## config.mk

```make
export PLATFORM = asap7
export DESIGN_NAME = seq_divider
export DESIGN_NICKNAME = d
export VERILOG_FILES = /design/src/rtl/seq_divider.sv
export SDC_FILE = /design/constraint.sdc
export NUM_CORES = 1
export LEC_CHECK = 0
export BUFFER_PORTS_ARGS = -buffer_cell BUFx2_ASAP7_75t_R
export CORE_MARGIN = 3
export CORE_UTILIZATION = 62
export CORNER = TC
export CTS_BUF_LIST = BUFx2_ASAP7_75t_R BUFx4_ASAP7_75t_R BUFx8_ASAP7_75t_R
export CTS_CLUSTER_DIAMETER = 8
export DETAILED_ROUTE_END_ITERATION = 6
export PLACE_DENSITY = 0.89
export RECOVER_POWER = 25
export SETUP_SLACK_MARGIN = 50.0
export SKIP_CTS_REPAIR_TIMING = 1
export SLEW_MARGIN = 20
export SYNTH_ARGS = -nofsm -noshare
export SYNTH_HDL_FRONTEND = slang
export SYNTH_SLANG_ARGS = --single-unit
```

## constraint.sdc

```tcl
# times in ps, capacitances in fF
create_clock -name clk -period 569 [get_ports clk]
set_input_delay 28.45 -clock clk [delete_from_list [all_inputs] [get_ports clk]]
set_output_delay 28.45 -clock clk [all_outputs]
set_load 1 [all_outputs]
```

## src/rtl/seq_divider.sv

```systemverilog
// Sequential restoring unsigned divider: 2N-bit dividend / N-bit divisor, one quotient bit per cycle.
// Optional DIV_EARLY_DONE_EN: finish in one cycle when dividend < divisor.
module seq_divider #(
    parameter int N = 8
) (
    input  logic           clk,
    input  logic           rst,
    input  logic           in_valid,
    output logic           in_ready,
    input  logic [2*N-1:0] dividend,
    input  logic [N-1:0]   divisor,
    output logic           out_valid,
    input  logic           out_ready,
    output logic [2*N-1:0] quotient,
    output logic [N-1:0]   remainder,
    output logic           div_by_zero
);

    // Handshake: a transfer happens on a rising edge where valid and ready are both 1;
    // in_ready and out_valid are pure decodes of the state register.
    typedef enum logic [1:0] {
        IDLE = 2'd0,
        RUN  = 2'd1,
        DONE = 2'd2
    } state_t;

    localparam int            CW   = $clog2(2 * N);
    localparam logic [CW-1:0] LAST = CW'(2 * N - 1);

    state_t        state;
    state_t        state_next;
    logic [CW-1:0] cnt;
    logic [N-1:0]  dvs;

    logic          zero_div;
    logic          early;
    logic [N:0]    trial;
    logic [N+1:0]  diff;
    logic          borrow;
    logic [N:0]    r_step;
    logic          unused_r_msb;

    assign in_ready  = (state == IDLE);
    assign out_valid = (state == DONE);

    assign zero_div = (divisor == '0);
`ifdef DIV_EARLY_DONE_EN
    assign early = (dividend < {{N{1'b0}}, divisor});
`else
    assign early = 1'b0;
`endif

    // The quotient register doubles as the dividend shift register: dividend bits
    // leave from the MSB while quotient bits enter at the LSB.
    assign trial  = {remainder, quotient[2*N-1]};
    assign diff   = {1'b0, trial} - {2'b00, dvs};
    assign borrow = diff[N+1];
    // Both candidates are below the divisor, so the top bit is always zero.
    assign r_step       = borrow ? trial : diff[N:0];
    assign unused_r_msb = r_step[N];

    always_ff @(posedge clk) begin
        if (rst) begin
            state <= IDLE;
        end else begin
            state <= state_next;
        end
    end

    always_comb begin
        state_next = state;
        case (state)
            IDLE: begin
                if (in_valid) begin
                    if (zero_div || early) begin
                        state_next = DONE;
                    end else begin
                        state_next = RUN;
                    end
                end
            end
            RUN: begin
                if (cnt == LAST) begin
                    state_next = DONE;
                end
            end
            DONE: begin
                if (out_ready) begin
                    state_next = IDLE;
                end
            end
            default: state_next = IDLE;
        endcase
    end

    always_ff @(posedge clk) begin
        if (rst) begin
            quotient    <= '0;
            remainder   <= '0;
            div_by_zero <= 1'b0;
            cnt         <= '0;
            dvs         <= '0;
        end else begin
            case (state)
                IDLE: begin
                    if (in_valid) begin
                        dvs <= divisor;
                        cnt <= '0;
                        if (zero_div) begin
                            quotient    <= '1;
                            remainder   <= dividend[N-1:0];
                            div_by_zero <= 1'b1;
                        end else if (early) begin
                            quotient    <= '0;
                            remainder   <= dividend[N-1:0];
                            div_by_zero <= 1'b0;
                        end else begin
                            quotient    <= dividend;
                            remainder   <= '0;
                            div_by_zero <= 1'b0;
                        end
                    end
                end
                RUN: begin
                    quotient    <= {quotient[2*N-2:0], ~borrow};
                    remainder   <= r_step[N-1:0];
                    cnt         <= cnt + 1'b1;
                    div_by_zero <= 1'b0;
                end
                default: begin
                    // DONE holds results stable until the consumer takes them.
                end
            endcase
        end
    end

endmodule
```

==> impl_metrics.ini, run 1 <==
[status]
status = finished, final reports clean

[finish]
area_growth_syn_to_layout_pct = 13.8
fin_nets = 377
diodes = 0
mostFrequentLayoutCell = BUFx2
layout_common_cells = BUFx2 (62), INVx1 (40), DFFHQNx1 (39)
final_layout_size_suffix_gt1_frac = 0.451
multiInputGateArea_um2 = 21.5
n_fill_cell = 337
regArea_um2 = 11.4
final_area_um2 = 41.2

[place]
dpl.hpwl_um = 661
place.gp.congestion = 0.562
portBuffers = 54
postPlaceCellArea_um2 = 40.4

[sta]
rsz0062_at_grt = no
worst_pin_slew_ps = 192
fin_worst_skew_ps = 5.38
period_minus_slack_ps = 357
maxSlewViolCount = 0
setup_violations = 0
max_slew_margin = 0.401
hold_viol = 0
timing.fmax_mhz = 2800
fin_crit_sh = 0.627
tns_ps = 0

[power_and_ir_drop]
power.leakage_nw = 34.1
p_per_area_nw_per_um2 = 6230
worst_ir_drop_vdd_uv = 1440

[global_routing]
use_m4 = 0.0348
grt_use_m3 = 0.101
grt_max_degree = 29
grt_util_all_layers = 0.0541
grt_pass1_wl_um = 1300
grt_pass1_vias = 2628
use_m2 = 0.105
overflow = 0
grt-busiest-layer = M2

[hold_path]
min_from = divisor[2]
hold_path.class = in -> reg
min_path_cells = 2

[clock_tree]
h-tree-depth = 2
ctsLongestPathBuffers = 2
numCtsBuffers = 5
clk_pin_slew_ps = 36
cts-root-buf = BUFx2
cts_tree = done
cts_sinks = 39
clock_latency_ps = 54

[logic_synthesis]
syn-num-nets = 330
ys_seq_elements = 39
yosys.area.top_type = DFFHQNx1
synth_area_per_cell_um2 = 0.120
yosys_warnings = 1
synthArstFlopShare = 0
ys.flop_type = DFFHQNx1
yosysSeqAreaShare = 0.314
yosysUniqueCellTypes = 31
syn_area_um2 = 36.2
netlist_instances = 301
yosys-top-cells-area = DFFHQNx1 (31%), OA211x2 (9.3%), OR3x1 (7.2%)
yosysTopAreaCellShare = 0.314

[die]
core_area_um2 = 55.5
die_area_um2 = 186
rows = 27
fp.dieH_um = 13.6
dieWidth_um = 13.6
initial_core_util = 0.653
ios = 55

[critical_path]
slowest_delay_ps = 103
path_class = reg -> reg
slowest_stage = OAI21x1
rr_worst_depth = 5
endpoint_kind = register
cp_max_fo = 28
worstPathArrival_ps = 396
required_ps = 608
crit_chain = INVx1, OAI21x1, AOI21x1, AO221x1, AOI21x1
reg2reg_slack_ps = 212
startpoint_type = register
r2r-start = state[0]$_SDFFE_PP0P_
crit_top_cell = AOI21x1
crit_start = state[0]$_SDFFE_PP0P_

[detailed_routing]
detailroute.wirelength.m3_um = 380
wl_m4_um = 118
wl_per_cell_um = 2.09
detail-route-antenna-nets = 0
num_vias = 2847
wl_m2_um = 285
drtIter0Drc = 86
drtPass1Iterations = 4
finalWirelength_um = 842
viasPerCell = 7.08
drc_errors = 0

[run]
cap_violations = 0
## flip-flops by register name (all words and copies together), names as in the netlist
name         cells
cnt              4
div_by_zero      1
dvs              8
quotient        16
remainder        8
state            2
## worst paths after layout
check | endpoint
max reg2reg | remainder[2]$_SDFFE_PP0P_
max | remainder[2]$_SDFFE_PP0P_
min reg2reg | quotient[8]$_SDFFE_PP0P_
min | dvs[2]$_SDFFE_PP0P_
## area by class of cell
class | instances | share of cell area
tap | 54 | 0.0382
clock buffer | 6 | 0.0131
sequential | 39 | 0.276
clock inverter | 1 | 0.00141
inverter | 44 | 0.0502
timing repair buffer | 57 | 0.101
multi-input combinational | 201 | 0.521
## synth_stat cells (4+ instances only)
cell type / instances
MAJx2: 4
NAND2x1: 11
OR3x1: 30
NOR2x1: 14
OAI21x1: 5
BUFx2: 16
AND2x2: 10
OA21x2: 25
DFFHQNx1: 39
INVx1: 40
AND3x1: 5
XNOR2x2: 9
AOI21x1: 8
AO21x1: 23
OA211x2: 29
## metrics by stage
step                instances  hold slack (ps)  power (mW)  setup slack [ps]   util
global route              402           0.0710       0.266               195  0.743
detailed placement        392             62.9       0.218               219  0.728
floorplan                 301             39.9       0.203               258      -
global placement          392             62.3       0.217               224  0.728
CTS                       399            -1.69       0.257               215  0.739
finish                    402             3.08       0.257               212  0.743
## worst max-delay path: cells and delay by family (launching register included)
family	cells	cell delay, ps
flops	1	97
buf+inv	1	48
compound gates	4	195
## kinds of logic after synthesis
| family | share of synthesized area |
|---|---|
| AO/OA/AOI/OAI | 0.327 |
| AND/OR/NAND/NOR | 0.188 |
| buffers and inverters | 0.0934 |
| flip-flops | 0.314 |
| XOR/XNOR | 0.0584 |
| adder cells (fa/ha/maj) | 0.0201 |
## metal layers
metal  vias to the layer above  share of wire
M7                           -              0
M6                           0              0
M5                           0          0.069
M4                          37           0.14
M3                         176           0.45
M2                        1499           0.34
M1                        1135              -
## report_power, final
part / switching, mW / leakage [nW] / total (mW) / internal [mW]
Combinational: 0.0522 / 24.7 / 0.114 / 0.0618
Clock: 0.0262 / 0.631 / 0.0416 / 0.0153
Sequential: 0.00875 / 8.77 / 0.101 / 0.0927
Total: 0.0872 / 34.1 / 0.257 / 0.170
Power figures use the tool's default switching activity.
==> inputs of run 2 (changes only) <==
--- a/config.mk
+++ b/config.mk
@@ -7,12 +7,12 @@
 export LEC_CHECK = 0
 export BUFFER_PORTS_ARGS = -buffer_cell BUFx2_ASAP7_75t_R
 export CORE_MARGIN = 3
-export CORE_UTILIZATION = 62
+export CORE_UTILIZATION = 58
 export CORNER = TC
 export CTS_BUF_LIST = BUFx2_ASAP7_75t_R BUFx4_ASAP7_75t_R BUFx8_ASAP7_75t_R
 export CTS_CLUSTER_DIAMETER = 8
 export DETAILED_ROUTE_END_ITERATION = 6
-export PLACE_DENSITY = 0.89
+export PLACE_DENSITY = 0.84
 export RECOVER_POWER = 25
 export SETUP_SLACK_MARGIN = 50.0
 export SKIP_CTS_REPAIR_TIMING = 1
==> constraint.sdc (replaced) <==
# times in ps, capacitances in fF
create_clock -name clk -period 340 [get_ports clk]
set_input_delay 17 -clock clk [delete_from_list [all_inputs] [get_ports clk]]
set_output_delay 17 -clock clk [all_outputs]
set_load 1 [all_outputs]
==> impl_metrics.ini, run 2 (synthesis gave the netlist of run 1 again) <==
[status]
status = finished, final reports clean

[place]
dpl.hpwl_um = 674
place.gp.congestion = 0.564
place_inst = 401
postPlaceCellArea_um2 = 41.1
portBuffers = 54
dpl_worst_slack_ps = 26.2

[finish]
largest_reg_flops = 16
diodes = 0
area_growth_syn_to_layout_pct = 20.5
fin_nets = 403
final_cells = 431
mostFrequentLayoutCell = BUFx2
reg_top3 = quotient: 16 flops, dvs: 8 flops, remainder: 8 flops
max_flop_register = quotient
layout_common_cells = BUFx2 (72), INVx1 (40), DFFHQNx1 (38)
utilization = 0.738
final_area_um2 = 43.7
final_layout_size_suffix_gt1_frac = 0.493

[sta]
holdWs_ps = 3.51
maxSlewViolCount = 0
hold_viol = 0
period_minus_slack_ps = 302
tns_ps = 0
timing.fmax_mhz = 3310
max_slew_margin = 0.655
worst_pin_slew_ps = 110
layout_setup_ws_ps = 38.0
setup_violations = 0
rsz0062_at_grt = yes
fin_crit_sh = 0.888
fin_worst_skew_ps = 5.18

[power_and_ir_drop]
power_mw = 0.450
power.leakage_nw = 37.5
worst_ir_drop_vdd_uv = 2470
p_per_area_nw_per_um2 = 10300

[detailed_routing]
detail-route-antenna-nets = 0
finalWirelength_um = 887
wl_m2_um = 294
wl_per_cell_um = 2.06
drc_errors = 0
wl_m4_um = 144
detailroute.wirelength.m3_um = 401
drtPass1Iterations = 4
num_vias = 3012
viasPerCell = 6.99
drtIter0Drc = 138

[die]
fp.dieH_um = 13.9
core_area_um2 = 59.2
ios = 55
dieWidth_um = 13.9
initial_core_util = 0.612
rows = 28
die_area_um2 = 193

[critical_path]
worstPathArrival_ps = 355
path_class = reg -> reg
startpoint_type = register
required_ps = 393
endpoint_kind = register
slowest_delay_ps = 67
cp_max_fo = 7
slowest_stage = DFFHQNx1
crit_chain = XNOR2x2, AND2x2, AO32x1, MAJx2, OR3x1, AO21x1, OA211x2

[hold_path]
hold_path.class = in -> reg

[clock_tree]
ctsLongestPathBuffers = 2
cts-root-buf = BUFx2
clock_latency_ps = 56
cts_tree = done
h-tree-depth = 2
numCtsBuffers = 5
clk_pin_slew_ps = 39
cts_sinks = 39

[global_routing]
grt_util_all_layers = 0.0529
grt_max_degree = 26
grt_pass1_vias = 2646
grt_pass1_wl_um = 1340
overflow = 0

[run]
cap_violations = 0
-- run 2: changes by cell type in the layout (fill, tap and decap cells not counted) --
cell	delta
BUFx3	+15
BUFx2	+10
BUFx6f	+1
DFFHQNx1	-1
DFFHQNx2	+1
INVx3	+1
OR2x2	-1
OR2x6	+1
-- run 2: final cells by class --
| cell class | instances | area (µm²) |
|---|---|---|
| multi-input combinational | 201 | 21.6 |
| sequential | 39 | 11.4 |
| clock buffer | 6 | 0.539 |
| clock inverter | 2 | 0.131 |
| fill | 328 | 15.5 |
| timing repair buffer | 83 | 6.34 |
| inverter | 44 | 2.07 |
| tap | 56 | 1.63 |
-- run 2: per-layer routing --
layer	share of wire	GRT usage	up-vias
M1	-	-	1188
M2	0.33	0.106	1566
M3	0.45	0.0949	218
M4	0.16	0.0364	40
M5	0.052	0.0229	0
M6	0	0	0
M7	0	0	-
-- run 2: worst max-delay path: cells and delay by family (launching register included) --
| family | cells | cell delay (ps) |
|---|---|---|
| xor+xnor | 1 | 45 |
| flops | 1 | 67 |
| compound gates | 3 | 89 |
| fa+ha+maj | 1 | 41 |
| simple gates | 2 | 56 |
-- run 2: report_power, final --
| part | total, mW | internal (mW) | switching, mW |
|---|---|---|---|
| registers | 0.167 | 0.155 | 0.0120 |
| clock network | 0.0739 | 0.0268 | 0.0471 |
| logic | 0.209 | 0.115 | 0.0941 |
| total | 0.450 | 0.297 | 0.153 |
-- run 2: worst paths after layout --
kind / start / end / slack (ps) / cells past startpoint
max reg2reg: remainder[4]$_SDFFE_PP0P_ / quotient[0]$_SDFFE_PP0P_ / 38 / 7
min reg2reg: quotient[7]$_SDFFE_PP0P_ / quotient[8]$_SDFFE_PP0P_ / 69 / 2
min: rst / cnt[1]$_SDFFE_PP0P_ / 4 / 3
max: remainder[4]$_SDFFE_PP0P_ / quotient[0]$_SDFFE_PP0P_ / 38 / 7
==> inputs of run 3 (changes only) <==
--- a/config.mk
+++ b/config.mk
@@ -13,7 +13,7 @@
 export CTS_CLUSTER_DIAMETER = 8
 export DETAILED_ROUTE_END_ITERATION = 6
 export PLACE_DENSITY = 0.84
-export RECOVER_POWER = 25
+export RECOVER_POWER = 50
 export SETUP_SLACK_MARGIN = 50.0
 export SKIP_CTS_REPAIR_TIMING = 1
 export SLEW_MARGIN = 20
==> constraint.sdc (replaced) <==
# times in ps, capacitances in fF
create_clock -name clk -period 340 [get_ports clk]
set_input_delay 34 -clock clk [delete_from_list [all_inputs] [get_ports clk]]
set_output_delay 34 -clock clk [all_outputs]
set_load 1 [all_outputs]
==> impl_metrics.ini, run 3 (synthesis gave the netlist of run 1 again) <==
[sta]
setup_violations = 0
fin_worst_skew_ps = 5.45
hold_viol = 0
timing.fmax_mhz = 3320
tns_ps = 0
worst_pin_slew_ps = 103
maxSlewViolCount = 0
fin_crit_sh = 0.885
rsz0062_at_grt = yes
max_slew_margin = 0.679
period_minus_slack_ps = 301

[critical_path]
startpoint_type = register
required_ps = 383
r2r-start = remainder[3]$_SDFFE_PP0P_
endpoint_kind = register
crit_chain = BUFx2, INVx8, AO22x1, AO32x1, MAJx2, OR2x6, AND2x4, OA31x2
path_class = reg -> reg
worstPathArrival_ps = 344
slowest_stage = DFFHQNx2
crit_start = remainder[3]$_SDFFE_PP0P_
path_buf_inv = 2
cp_max_fo = 7
cp_top_family = compound AO/OA/AOI/OAI gates
slowest_delay_ps = 70

[detailed_routing]
drtPass1Iterations = 4
drtIter0Drc = 125
wl_m4_um = 133
wl_m2_um = 290
drc_errors = 0
finalWirelength_um = 876
num_vias = 3033
detail-route-antenna-nets = 0
viasPerCell = 7.24
wl_per_cell_um = 2.09
detailroute.wirelength.m3_um = 399

[finish]
reg_top3 = quotient: 16 flops, dvs: 8 flops, remainder: 8 flops
diodes = 0
mostFrequentLayoutCell = BUFx2
largest_reg_flops = 16
final_area_um2 = 42.8
fin_nets = 392
layout_common_cells = BUFx2 (62), INVx1 (42), DFFHQNx1 (38)
n_fill_cell = 319
max_flop_register = quotient
final_layout_size_suffix_gt1_frac = 0.474
area_growth_syn_to_layout_pct = 18.1

[hold_path]
min_from = dividend[2]
hold_path.class = in -> reg

[status]
status = finished, final reports clean

[die]
dieWidth_um = 13.9
rows = 28
fp.dieH_um = 13.9
core_area_um2 = 59.2
die_area_um2 = 193
ios = 55
initial_core_util = 0.612

[global_routing]
grt_util_all_layers = 0.0528
overflow = 0
grt_max_degree = 26
grt_pass1_vias = 2690
grt_pass1_wl_um = 1330

[clock_tree]
cts_sinks = 39
cts_tree = done
clk_pin_slew_ps = 35
numCtsBuffers = 5
cts-root-buf = BUFx2
clock_latency_ps = 54
h-tree-depth = 2
ctsLongestPathBuffers = 2

[run]
cap_violations = 0

[power_and_ir_drop]
p_per_area_nw_per_um2 = 10500
worst_ir_drop_vdd_uv = 2390
power.leakage_nw = 36.5

[place]
place.gp.congestion = 0.567
portBuffers = 54
postPlaceCellArea_um2 = 41.1
dpl.hpwl_um = 680
[run 3: cell count changes in the layout (fill, tap and decap cells not counted), sizes merged]
| cell | previous run | this run |
|---|---|---|
| BUF | 89 | 78 |
| INV | 46 | 45 |
[run 3: power by group]
group | switching, mW | internal, mW
combinational | 0.0957 | 0.116
sequential | 0.0116 | 0.155
clock | 0.0442 | 0.0256
[run 3: worst min-delay path: stages]
cell and delay (ps):
BUFx2 17, AOI21x1 14, AOI21x1 12
[run 3: layer usage]
layer | up-vias | track usage
M1 | 1165 | -
M2 | 1615 | 0.104
M3 | 205 | 0.0993
M4 | 44 | 0.0327
M5 | 4 | 0.0229
M6 | 0 | 0
M7 | - | 0
[run 3: worst paths after layout]
check,slack [ps],to,cells after the start
worst max-delay path,39,remainder[1]$_SDFFE_PP0P_,8
worst min-delay path,4,remainder[2]$_SDFFE_PP0P_,3
worst max register to register,39,remainder[1]$_SDFFE_PP0P_,8
worst min register to register,71,div_by_zero$_SDFFE_PP0P_,2
[run 3: cell type report]
cell class | instances | area, µm² | share of cell area
Multi-Input combinational cell | 201 | 21.7 | 0.506
Sequential cell | 39 | 11.4 | 0.266
Clock buffer | 6 | 0.539 | 0.0126
Clock inverter | 1 | 0.0583 | 0.00136
Inverter | 44 | 2.04 | 0.0477
Tap cell | 56 | 1.63 | 0.0381
Timing Repair Buffer | 72 | 5.47 | 0.128
[run 3: metrics by stage]
stage / std cells / util / power, mW / hold slack, ps / setup slack (ps)
final: 419 / 0.723 / 0.448 / 4.04 / 39.0
after global placement: 401 / 0.695 / 0.366 / 65.3 / 34.5
after CTS: 408 / 0.705 / 0.433 / 3.11 / 28.6
after floorplan: 301 / - / 0.340 / 41.8 / 33.6
after detailed placement: 401 / 0.695 / 0.368 / 65.4 / 26.8
after global routing: 419 / 0.723 / 0.463 / 0.551 / 32.9
